**config.mk**
```make
export PLATFORM = asap7
export DESIGN_NAME = m_dctr8_reload_flat
export DESIGN_NICKNAME = d
export VERILOG_FILES = /design/src/rtl/m_dctr8_reload_if.sv /design/src/rtl/m_dctr8_reload.sv /design/src/flat_wrapper.sv
export SDC_FILE = /design/constraint.sdc
export NUM_CORES = 1
export LEC_CHECK = 0
export ABC_AREA = 1
export BUFFER_PORTS_ARGS = -buffer_cell BUFx2_ASAP7_75t_R
export CAP_MARGIN = 20
export CORE_UTILIZATION = 40
export CORNER = BC
export CTS_BUF_LIST = BUFx4_ASAP7_75t_R BUFx8_ASAP7_75t_R BUFx16f_ASAP7_75t_R
export CTS_CLUSTER_SIZE = 30
export DETAILED_ROUTE_END_ITERATION = 7
export MAX_ROUTING_LAYER = M5
export PLACE_DENSITY_LB_ADDON = 0.2
export REMOVE_ABC_BUFFERS = 1
export SYNTH_ARGS = -nofsm -noshare
export SYNTH_HDL_FRONTEND = slang
export SYNTH_SLANG_ARGS = --single-unit
export TNS_END_PERCENT = 100
```
**constraint.sdc**
```tcl
# times in ps, capacitances in fF
create_clock -name CK -period 444 [get_ports CK]
set_input_delay 111 -clock CK [delete_from_list [all_inputs] [get_ports CK]]
set_output_delay 111 -clock CK [all_outputs]
set_load 2 [all_outputs]
```
**src/rtl/m_dctr8_reload_if.sv**
```systemverilog
// Data/control bundle for the 8-bit reloadable down-counter.
// The master drives preset/load/enable/mode; the counter returns count and status.
interface m_dctr8_reload_if;
    logic [7:0] D;
    logic       LDL;
    logic       ENAB;
    logic       AUTO;
    logic [7:0] Q;
    logic [7:0] QL;
    logic       ZERO;
    logic       BORROW;
    logic       TC;
    logic       RUNNING;

    modport master (
        output D, LDL, ENAB, AUTO,
        input  Q, QL, ZERO, BORROW, TC, RUNNING
    );

    modport slave (
        input  D, LDL, ENAB, AUTO,
        output Q, QL, ZERO, BORROW, TC, RUNNING
    );
endinterface

```
**src/rtl/m_dctr8_reload.sv**
```systemverilog
// 8-bit loadable down-counter with a reload register, terminal-count pulse and
// optional auto-reload; period is D+1 enabled ticks.
module m_dctr8_reload (
    input  logic             CK,
    input  logic             RESET,
    m_dctr8_reload_if.slave  bus
);

    typedef enum logic {STOP = 1'b0, RUN = 1'b1} state_t;

    state_t     state, state_next;
    logic [7:0] count, count_next;
    logic [7:0] reload, reload_next;
    logic       tc, tc_next;

    always_ff @(posedge CK or posedge RESET) begin
        if (RESET) begin
            state  <= STOP;
            count  <= 8'h00;
            reload <= 8'h00;
            tc     <= 1'b0;
        end else begin
            state  <= state_next;
            count  <= count_next;
            reload <= reload_next;
            tc     <= tc_next;
        end
    end

    // Load beats everything; otherwise only enabled ticks in RUN move the counter.
    always_comb begin
        state_next  = state;
        count_next  = count;
        reload_next = reload;
        tc_next     = 1'b0;
        if (!bus.LDL) begin
            reload_next = bus.D;
            count_next  = bus.D;
            state_next  = RUN;
        end else if (state == RUN && bus.ENAB) begin
            if (count != 8'h00) begin
                count_next = count - 8'h01;
            end else begin
                tc_next = 1'b1;
                if (bus.AUTO) begin
                    count_next = reload;
                end else begin
                    state_next = STOP;
                end
            end
        end
    end

    assign bus.Q       = count;
    assign bus.QL      = ~count;
    assign bus.ZERO    = (count == 8'h00);
    assign bus.RUNNING = (state == RUN);
    assign bus.BORROW  = (state == RUN) && bus.ENAB && (count == 8'h00);
    assign bus.TC      = tc;

endmodule

```
**src/flat_wrapper.sv**
```systemverilog
// flat-port wrapper written by rule: the top's interface ports become plain ports
module m_dctr8_reload_flat 
  (CK, RESET, bus_D, bus_LDL, bus_ENAB, bus_AUTO, bus_Q, bus_QL, bus_ZERO, bus_BORROW, bus_TC, bus_RUNNING);
  m_dctr8_reload_if bus_i ();
  input  logic CK;
  input  logic RESET;
  input wire logic [$bits(bus_i.D)-1:0] bus_D;
  input wire logic [$bits(bus_i.LDL)-1:0] bus_LDL;
  input wire logic [$bits(bus_i.ENAB)-1:0] bus_ENAB;
  input wire logic [$bits(bus_i.AUTO)-1:0] bus_AUTO;
  output wire logic [$bits(bus_i.Q)-1:0] bus_Q;
  output wire logic [$bits(bus_i.QL)-1:0] bus_QL;
  output wire logic [$bits(bus_i.ZERO)-1:0] bus_ZERO;
  output wire logic [$bits(bus_i.BORROW)-1:0] bus_BORROW;
  output wire logic [$bits(bus_i.TC)-1:0] bus_TC;
  output wire logic [$bits(bus_i.RUNNING)-1:0] bus_RUNNING;
  assign bus_i.D = bus_D;
  assign bus_i.LDL = bus_LDL;
  assign bus_i.ENAB = bus_ENAB;
  assign bus_i.AUTO = bus_AUTO;
  assign bus_Q = bus_i.Q;
  assign bus_QL = bus_i.QL;
  assign bus_ZERO = bus_i.ZERO;
  assign bus_BORROW = bus_i.BORROW;
  assign bus_TC = bus_i.TC;
  assign bus_RUNNING = bus_i.RUNNING;
  m_dctr8_reload u_core (.CK(CK), .RESET(RESET), .bus(bus_i));
endmodule
```
# Word-level counts from Yosys, hierarchy flattened

Index checks and enable logic that the tools add are counted.

Flip-flop bits (word level): 18
Bits of input ports: 13
Output and inout bits: 20
Logic and storage cells: 27

Add/sub/neg operators: 1
Equality and inequality tests: 4
Multiplexer cells: 11
Bitwise logic cells: 1
Reduce and logical (&&, ||, !) cells: 6

Operators with widths:

| kind                | number |
|---|---|
| $mux 8              | 4 |
| $logic_not 8->1     | 1 |
| $not 8->8           | 1 |
| $reduce_bool 8->1   | 1 |
| $sub 8x1->8 const B | 1 |
| $mux 1              | 7 |
| $ne 2x2->1 const B  | 2 |
| $ne 3x1->1 const B  | 1 |
| $reduce_and 3->1    | 1 |
| $logic_and 1x1->1   | 2 |
| $ne 2x1->1 const B  | 1 |
| $reduce_and 2->1    | 1 |

# Longest topological paths before layout

Gate-level depths: netlist of run 1.

Depth after elaboration: 4
Mapped depth: 7
Gate-level depth less buffers: 7

# Worst setup path after synthesis of run 1

No wires, ideal clock.

Path kind: input to output
Start: in bus_ENAB
End: out bus_BORROW
Arrival: 151.5 ps
Data required time: 333.0 ps
Path slack: 181.5 ps
Stages: 2
Buffers on the path: 0
Path through: AND2x2 > AND3x1

Word-level cells in the longest chain between the ends: 2

Ends and longest elaborated chain:

| what                           | line                 | source |
|---|---|---|
| from (decl)                    | flat_wrapper.sv:9    | `input wire logic [$bits(bus_i.ENAB)-1:0] bus_ENAB;` |
| $logic_and 1x1->1 (2 in a row) | m_dctr8_reload.sv:58 | `assign bus.BORROW = (state == RUN) && bus.ENAB && (count == 8'h00);` |
| to (decl)                      | flat_wrapper.sv:14   | `output wire logic [$bits(bus_i.BORROW)-1:0] bus_BORROW;` |

Every way passes these cells.

# Worst setup path after layout of run 1

Start: reg u_core.count[0], in the netlist u_core.bus.Q[0]
End: out bus_ZERO

Word-level cells in the longest chain between the ends: 1

Ends and longest elaborated chain:

| what                   | line                 | source |
|---|---|---|
| from (decl)            | m_dctr8_reload.sv:12 | `logic [7:0] count, count_next;` |
| from (signal assigned) | m_dctr8_reload.sv:24 | `count <= count_next;` |
| $logic_not 8->1        | m_dctr8_reload.sv:56 | `assign bus.ZERO = (count == 8'h00);` |
| to (decl)              | flat_wrapper.sv:13   | `output wire logic [$bits(bus_i.ZERO)-1:0] bus_ZERO;` |

Every way passes these cells.

==> results of run 1 <==
## layout by cell type (no fill, tap or decap), drive strengths merged
master,netlist,final
INV,24,24
DFFASRHQN,18,18
XNOR2,1,1
AOI22,1,1
NOR2,6,6
AND2,11,11
OA21,2,2
OR2,1,1
NAND2,26,26
XOR2,3,3
AND3,1,1
TIEHI,1,18
BUF,2,36
NOR3,1,1
AO21,8,8
AOI21,12,12
NAND3,2,2
OAI21,5,5
## layout make-up
class / instances / area [um2]
Fill cell: 243 / 18.3
Timing Repair Buffer: 32 / 2.33
Multi-Input combinational cell: 80 / 8.73
Sequential cell: 18 / 6.82
Inverter: 24 / 1.06
Clock buffer: 4 / 0.481
Tap cell: 46 / 1.34
Tie cell: 18 / 0.787
## report_power, final
group,internal [mW],switching [mW]
clock,0.0263,0.0196
sequential,0.0553,0.00771
combinational,0.0288,0.0372
## layer usage
metal  vias up  track usage (%)
M7           -                -
M3          58             12.7
M5           0             2.44
M1         464                -
M2         632             12.4
M4          23             2.08
M6           0                -
## kinds of logic after synthesis
group / after synthesis / share of synthesized area (%)
compound gates: 28 / 18.0
xor+xnor: 4 / 3.82
simple gates: 48 / 30.1
buf+inv: 26 / 7.20
other cells: 1 / 0.260
flops: 18 / 40.6
## state kept, by name, indices dropped and copies added, names as in the netlist
signal and flops:
u_core.bus.Q 8, u_core.bus.RUNNING 1, u_core.bus.TC 1, u_core.reload 8
## metrics by stage
stage          instances  power (mW)  setup WS [ps]  util [%]
6_report             222       0.175            128      54.0
5_1_grt              222       0.181            119      54.0
4_1_cts              222       0.176            127      54.0
3_5_place_dp         218       0.131            156      52.8
3_3_place_gp         218       0.130            158      52.8
2_1_floorplan        140       0.115            181         -
## final timing paths
kind	startpoint	to	slack, ps	cells past startpoint
worst min register to register	u_core.bus.RUNNING$_DFFE_PP0P_	u_core.bus.RUNNING$_DFFE_PP0P_	42	1
max in group asynchronous	RESET	u_core.bus.Q[5]$_DFFE_PP0P_	328	2
worst max-delay path	u_core.bus.Q[0]$_DFFE_PP0P_	bus_ZERO	128	5
min in group asynchronous	RESET	u_core.reload[3]$_DFFE_PP0N_	98	2
worst min-delay path	u_core.bus.RUNNING$_DFFE_PP0P_	u_core.bus.RUNNING$_DFFE_PP0P_	42	1
worst max register to register	u_core.bus.Q[0]$_DFFE_PP0P_	u_core.bus.Q[4]$_DFFE_PP0P_	231	7
==> results_dict.tcl, run 1 <==
set metrics [dict create \
    yosysWarnings 1 \
    async_reset_ff_share_pct 100 \
    numPortBuffers 32 \
    holdBufCountCts 0 \
    grt_remaining_overflow 0 \
    synth_common_cells "INVx1 (23), DFFASRHQNx1 (18), NAND2x1 (18)" \
    powerDensity_nw_per_um2 8110 \
    yosysMostFrequentCell "INVx1" \
    tritoncts "done" \
    ys_seq_area_share_pct 40.6 \
    tightest_slew_ps 112 \
    vias 1177 \
    synth_top_area_share_pct 40.6 \
    drt-total-wl_um 316 \
    power_leakage_nw 10.8 \
    fin_setup_tns_ps 0 \
    crit_family "simple AND/OR/NAND/NOR gates" \
    holdWs_ps 41.8 \
    fin_nets 190 \
    cts-root-buf "BUFx4" \
    grt_pass1_wl_um 539 \
    synth_ff_type "DFFASRHQNx1" \
    cts-resized-gates 0 \
    skew_ps 1.95 \
    place.gp.congestion 0.535 \
    m4_wirelength_um 23 \
    syn-instance-count 125 \
    finalSetupViolations 0 \
    hp-class "register to register" \
    crit_required_ps 333 \
    die_area_um2 71.9 \
    dieHeight_um 8.48 \
    dpl.hpwl_um 254 \
    relSlewSlack_pct 65.0 \
    cp_slowest_cell "DFFASRHQNx1" \
    htree_levels 1 \
    final_area_um2 21.6 \
    wl_per_cell_um 1.42 \
    clock_path_buffers 2 \
    maxCapViolCount 0 \
    top_signal_layer_used "M5" \
    synth_cell_types 21 \
    chipWidth_um 8.48 \
    grt_pass1_vias 1246 \
    clk_pin_slew_ps 16 \
    wl_m3_um 151 \
    critPathLaunchType "register" \
    synth_area_um2 16.8 \
    syn_area_per_cell_um2 0.134 \
    status "complete, no violations" \
    clk_latency_ps 38 \
    path_common_cell "NAND2x2" \
    drc_errors 0 \
    post-route-period-util_pct 71.2 \
    core_area_um2 39.9 \
    final-hold-violation-count 0 \
    m2_length_um 120 \
    drive_above_1_share_pct 37.5 \
    io_pins 33 \
    antenna_left 0 \
    grt_use_total_pct 7.91 \
    path_class "register to output port" \
    place_area_um2 21.1 \
    area_growth_pct 28.3 \
    rsz0062_at_grt "no" \
    synth_area_leaders "DFFASRHQNx1 (41%), NAND2x1 (9.4%), AOI21x1 (8.3%), NAND2x2 (6.9%), INVx1 (6.0%)" \
    initial_core_util_pct 42.1 \
    first_pass_iters 2 \
    critPathBufInv 2 \
    cp_max_fo 8 \
    numCtsBuffers 3 \
    cts_sinks 18 \
    yosysTopAreaCell "DFFASRHQNx1" \
    viasPerCell 5.30 \
    critical-path-max-stage-delay_ps 60 \
    max_freq_mhz 3170 \
    grt_max_degree 19 \
    cts_setup_buffers 0 \
    end_kind "output port" \
    critical_path.cell_chain "NAND2x2, NOR2x2, NAND2x2, INVx2, BUFx2" \
    drtIter0Drc 19 \
    finalMaxSlewViolations 0 \
    antenna_cells 0 \
    rows 23 \
    worstPathArrival_ps 205 \
    ir_drop_v 0.00306 \
    ys_seq_elements 18 \
    period_needed_ps 316 \
]
Note: power is estimated with default switching activity, not from simulation.
==> inputs of run 2 (changes only) <==
--- a/config.mk
+++ b/config.mk
@@ -5,7 +5,7 @@
 export SDC_FILE = /design/constraint.sdc
 export NUM_CORES = 1
 export LEC_CHECK = 0
-export ABC_AREA = 1
+export ABC_AREA = 0
 export BUFFER_PORTS_ARGS = -buffer_cell BUFx2_ASAP7_75t_R
 export CAP_MARGIN = 20
 export CORE_UTILIZATION = 40
==> constraint.sdc (replaced) <==
# times in ps, capacitances in fF
create_clock -name CK -period 313 [get_ports CK]
set_input_delay 78.25 -clock CK [delete_from_list [all_inputs] [get_ports CK]]
set_output_delay 78.25 -clock CK [all_outputs]
set_load 2 [all_outputs]
==> results_dict.tcl, run 2 <==
set metrics [dict create \
    first_pass_iters 3 \
    relSlewSlack_pct 64.6 \
    final-hold-violation-count 0 \
    core_area_um2 36.2 \
    grt_remaining_overflow 0 \
    comb_power_share_pct 29.3 \
    skew_ps 1.66 \
    place.gp.congestion 0.524 \
    hp-class "register to register" \
    powerDensity_nw_per_um2 11200 \
    m4_usage_pct 1.80 \
    finalSetupViolations 0 \
    finalMaxSlewViolations 0 \
    initial_core_util_pct 42.1 \
    drt-total-wl_um 315 \
    worstPathArrival_ps 190 \
    critPathBufInv 1 \
    grt_use_total_pct 8.03 \
    cts-root-buf "BUFx4" \
    antenna_left 0 \
    die_area_um2 66.8 \
    synth_ff_type "DFFASRHQNx1" \
    p_int_uw 151 \
    synth_cell_types 29 \
    clk_pin_slew_ps 16 \
    holdBufCountCts 0 \
    ir_drop_v 0.00283 \
    fin_setup_tns_ps 0 \
    crit_required_ps 235 \
    ys_seq_elements 18 \
    rows 22 \
    m4_wirelength_um 19 \
    top_usage_layer "M3" \
    m3_usage_pct 13.1 \
    wl_per_cell_um 1.57 \
    m2_length_um 123 \
    syn_area_per_cell_um2 0.144 \
    crit_family "simple AND/OR/NAND/NOR gates" \
    end_kind "output port" \
    cp_slowest_cell "DFFASRHQNx1" \
    synth_area_um2 15.3 \
    synth_compound_area_share_pct 23.9 \
    power_uw 224 \
    rsz0062_at_grt "no" \
    status "complete, no violations" \
    drive_above_1_share_pct 39.5 \
    synth_common_cells "DFFASRHQNx1 (18), INVx1 (16), AO21x1 (10)" \
    drc_errors 0 \
    switching_power_uw 73.1 \
    clk_latency_ps 38 \
    synth_xor_area_share_pct 2.10 \
    numPortBuffers 32 \
    seqPwrFrac_pct 41.2 \
    post-route-period-util_pct 85.7 \
    synth_top_area_share_pct 44.7 \
    final_cell_mix "BUFx2 (32), DFFASRHQNx1 (18), TIEHIx1 (18)" \
    path_class "register to output port" \
    m2_usage_pct 12.7 \
    maxCapViolCount 0 \
    power_leakage_nw 9.44 \
    cts-resized-gates 0 \
    tritoncts "done" \
    grt_max_degree 26 \
    yosysWarnings 1 \
    cts_setup_buffers 0 \
    drtIter0Drc 25 \
    numCtsBuffers 3 \
    vias 1173 \
    swShare_pct 32.7 \
    htree_levels 1 \
    chipWidth_um 8.17 \
    max_freq_mhz 3730 \
    critPathLaunchType "register" \
    grt_pass1_wl_um 518 \
    async_reset_ff_share_pct 100 \
    cts_sinks 18 \
    dieHeight_um 8.17 \
    synthAdderAreaFrac_pct 0 \
    area_growth_pct 30.4 \
    critical_path.cell_chain "AND5x2, AND2x6, AND2x2, BUFx2" \
    clock_path_buffers 2 \
    io_pins 33 \
    period_needed_ps 268 \
    wl_m3_um 156 \
    ys_seq_area_share_pct 44.7 \
    synth-simple-area-share_pct 22.1 \
    critical-path-max-stage-delay_ps 62 \
    clkPwrFrac_pct 29.5 \
    grt_pass1_vias 1153 \
    cp_max_fo 8 \
    final_common_cell "BUFx2" \
    fin_nets 171 \
    syn-instance-count 106 \
    dpl.hpwl_um 246 \
    viasPerCell 5.84 \
    tightest_slew_ps 113 \
    yosysMostFrequentCell "DFFASRHQNx1" \
    antenna_cells 0 \
    yosysTopAreaCell "DFFASRHQNx1" \
    synth_comb_area_leader "compound AO/OA/AOI/OAI gates" \
    synth_area_leaders "DFFASRHQNx1 (45%), AOI21x1 (6.9%), AO21x1 (5.7%), INVx1 (4.6%), NAND2x1 (3.4%)" \
]
==> run 2: final cells by class <==
class                           instances  area [um2]
Fill cell                             195        16.4
Inverter                               17       0.758
Clock buffer                            4       0.481
Multi-Input combinational cell         67        7.33
Tie cell                               18       0.787
Tap cell                               44        1.28
Timing Repair Buffer                   33        2.42
Sequential cell                        18        6.82
==> run 2: per-stage QoR <==
| stage | hold WS, ps | std cells | worst slack [ps] | area, um2 | utilization (%) |
|---|---|---|---|---|---|
| detailed placement | 38.7 | 197 | 87.2 | 19.4 | 53.5 |
| CTS | 39.0 | 201 | 43.8 | 19.9 | 54.9 |
| global route | 39.7 | 201 | 40.5 | 19.9 | 54.9 |
| floorplan | 36.6 | 120 | 98.4 | 15.7 | - |
| global placement | 39.0 | 197 | 88.5 | 19.4 | 53.5 |
| finish | 38.4 | 201 | 44.8 | 19.9 | 54.9 |
==> run 2: power by group through the flow <==
stage / logic, mW / registers (mW) / clock network (mW)
finish: 0.0656 / 0.0921 / 0.0659
global route: 0.0688 / 0.0927 / 0.0687
CTS: 0.0661 / 0.0922 / 0.0673
detailed placement: 0.0659 / 0.0940 / 0
global placement: 0.0658 / 0.0936 / 0
floorplan: 0.0423 / 0.0951 / 0
==> run 2: worst reg2reg max path: cells and delay by family, from the launching register on <==
| kind | cells | stage delay [ps] |
|---|---|---|
| DFF | 1 | 58 |
| and+or+nand+nor | 4 | 107 |
==> run 2: kinds of logic after synthesis <==
group,Yosys count
compound gates,33
simple gates,32
buf+inv,20
flops,18
xor+xnor,2
other cells,1
==> run 2: worst paths after layout <==
check / endpoint / start / cells past startpoint / slack [ps]
worst max-delay path: bus_BORROW / u_core.bus.Q[0]$_DFFE_PP0P_ / 4 / 45
worst min register to register: u_core.reload[4]$_DFFE_PP0N_ / u_core.reload[4]$_DFFE_PP0N_ / 1 / 38
min in group asynchronous: u_core.bus.Q[5]$_DFFE_PP0P_ / RESET / 2 / 65
worst max register to register: u_core.bus.Q[7]$_DFFE_PP0P_ / u_core.bus.Q[2]$_DFFE_PP0P_ / 4 / 136
max in group asynchronous: u_core.reload[3]$_DFFE_PP0N_ / RESET / 2 / 229
worst min-delay path: u_core.reload[4]$_DFFE_PP0N_ / u_core.reload[4]$_DFFE_PP0N_ / 1 / 38
==> run 2: per-layer routing <==
layer | vias to the layer above | share of wire [%]
M7 | - | 0
M6 | 0 | 0
M5 | 0 | 5.1
M4 | 22 | 6.0
M3 | 66 | 50
M2 | 642 | 39
M1 | 443 | -
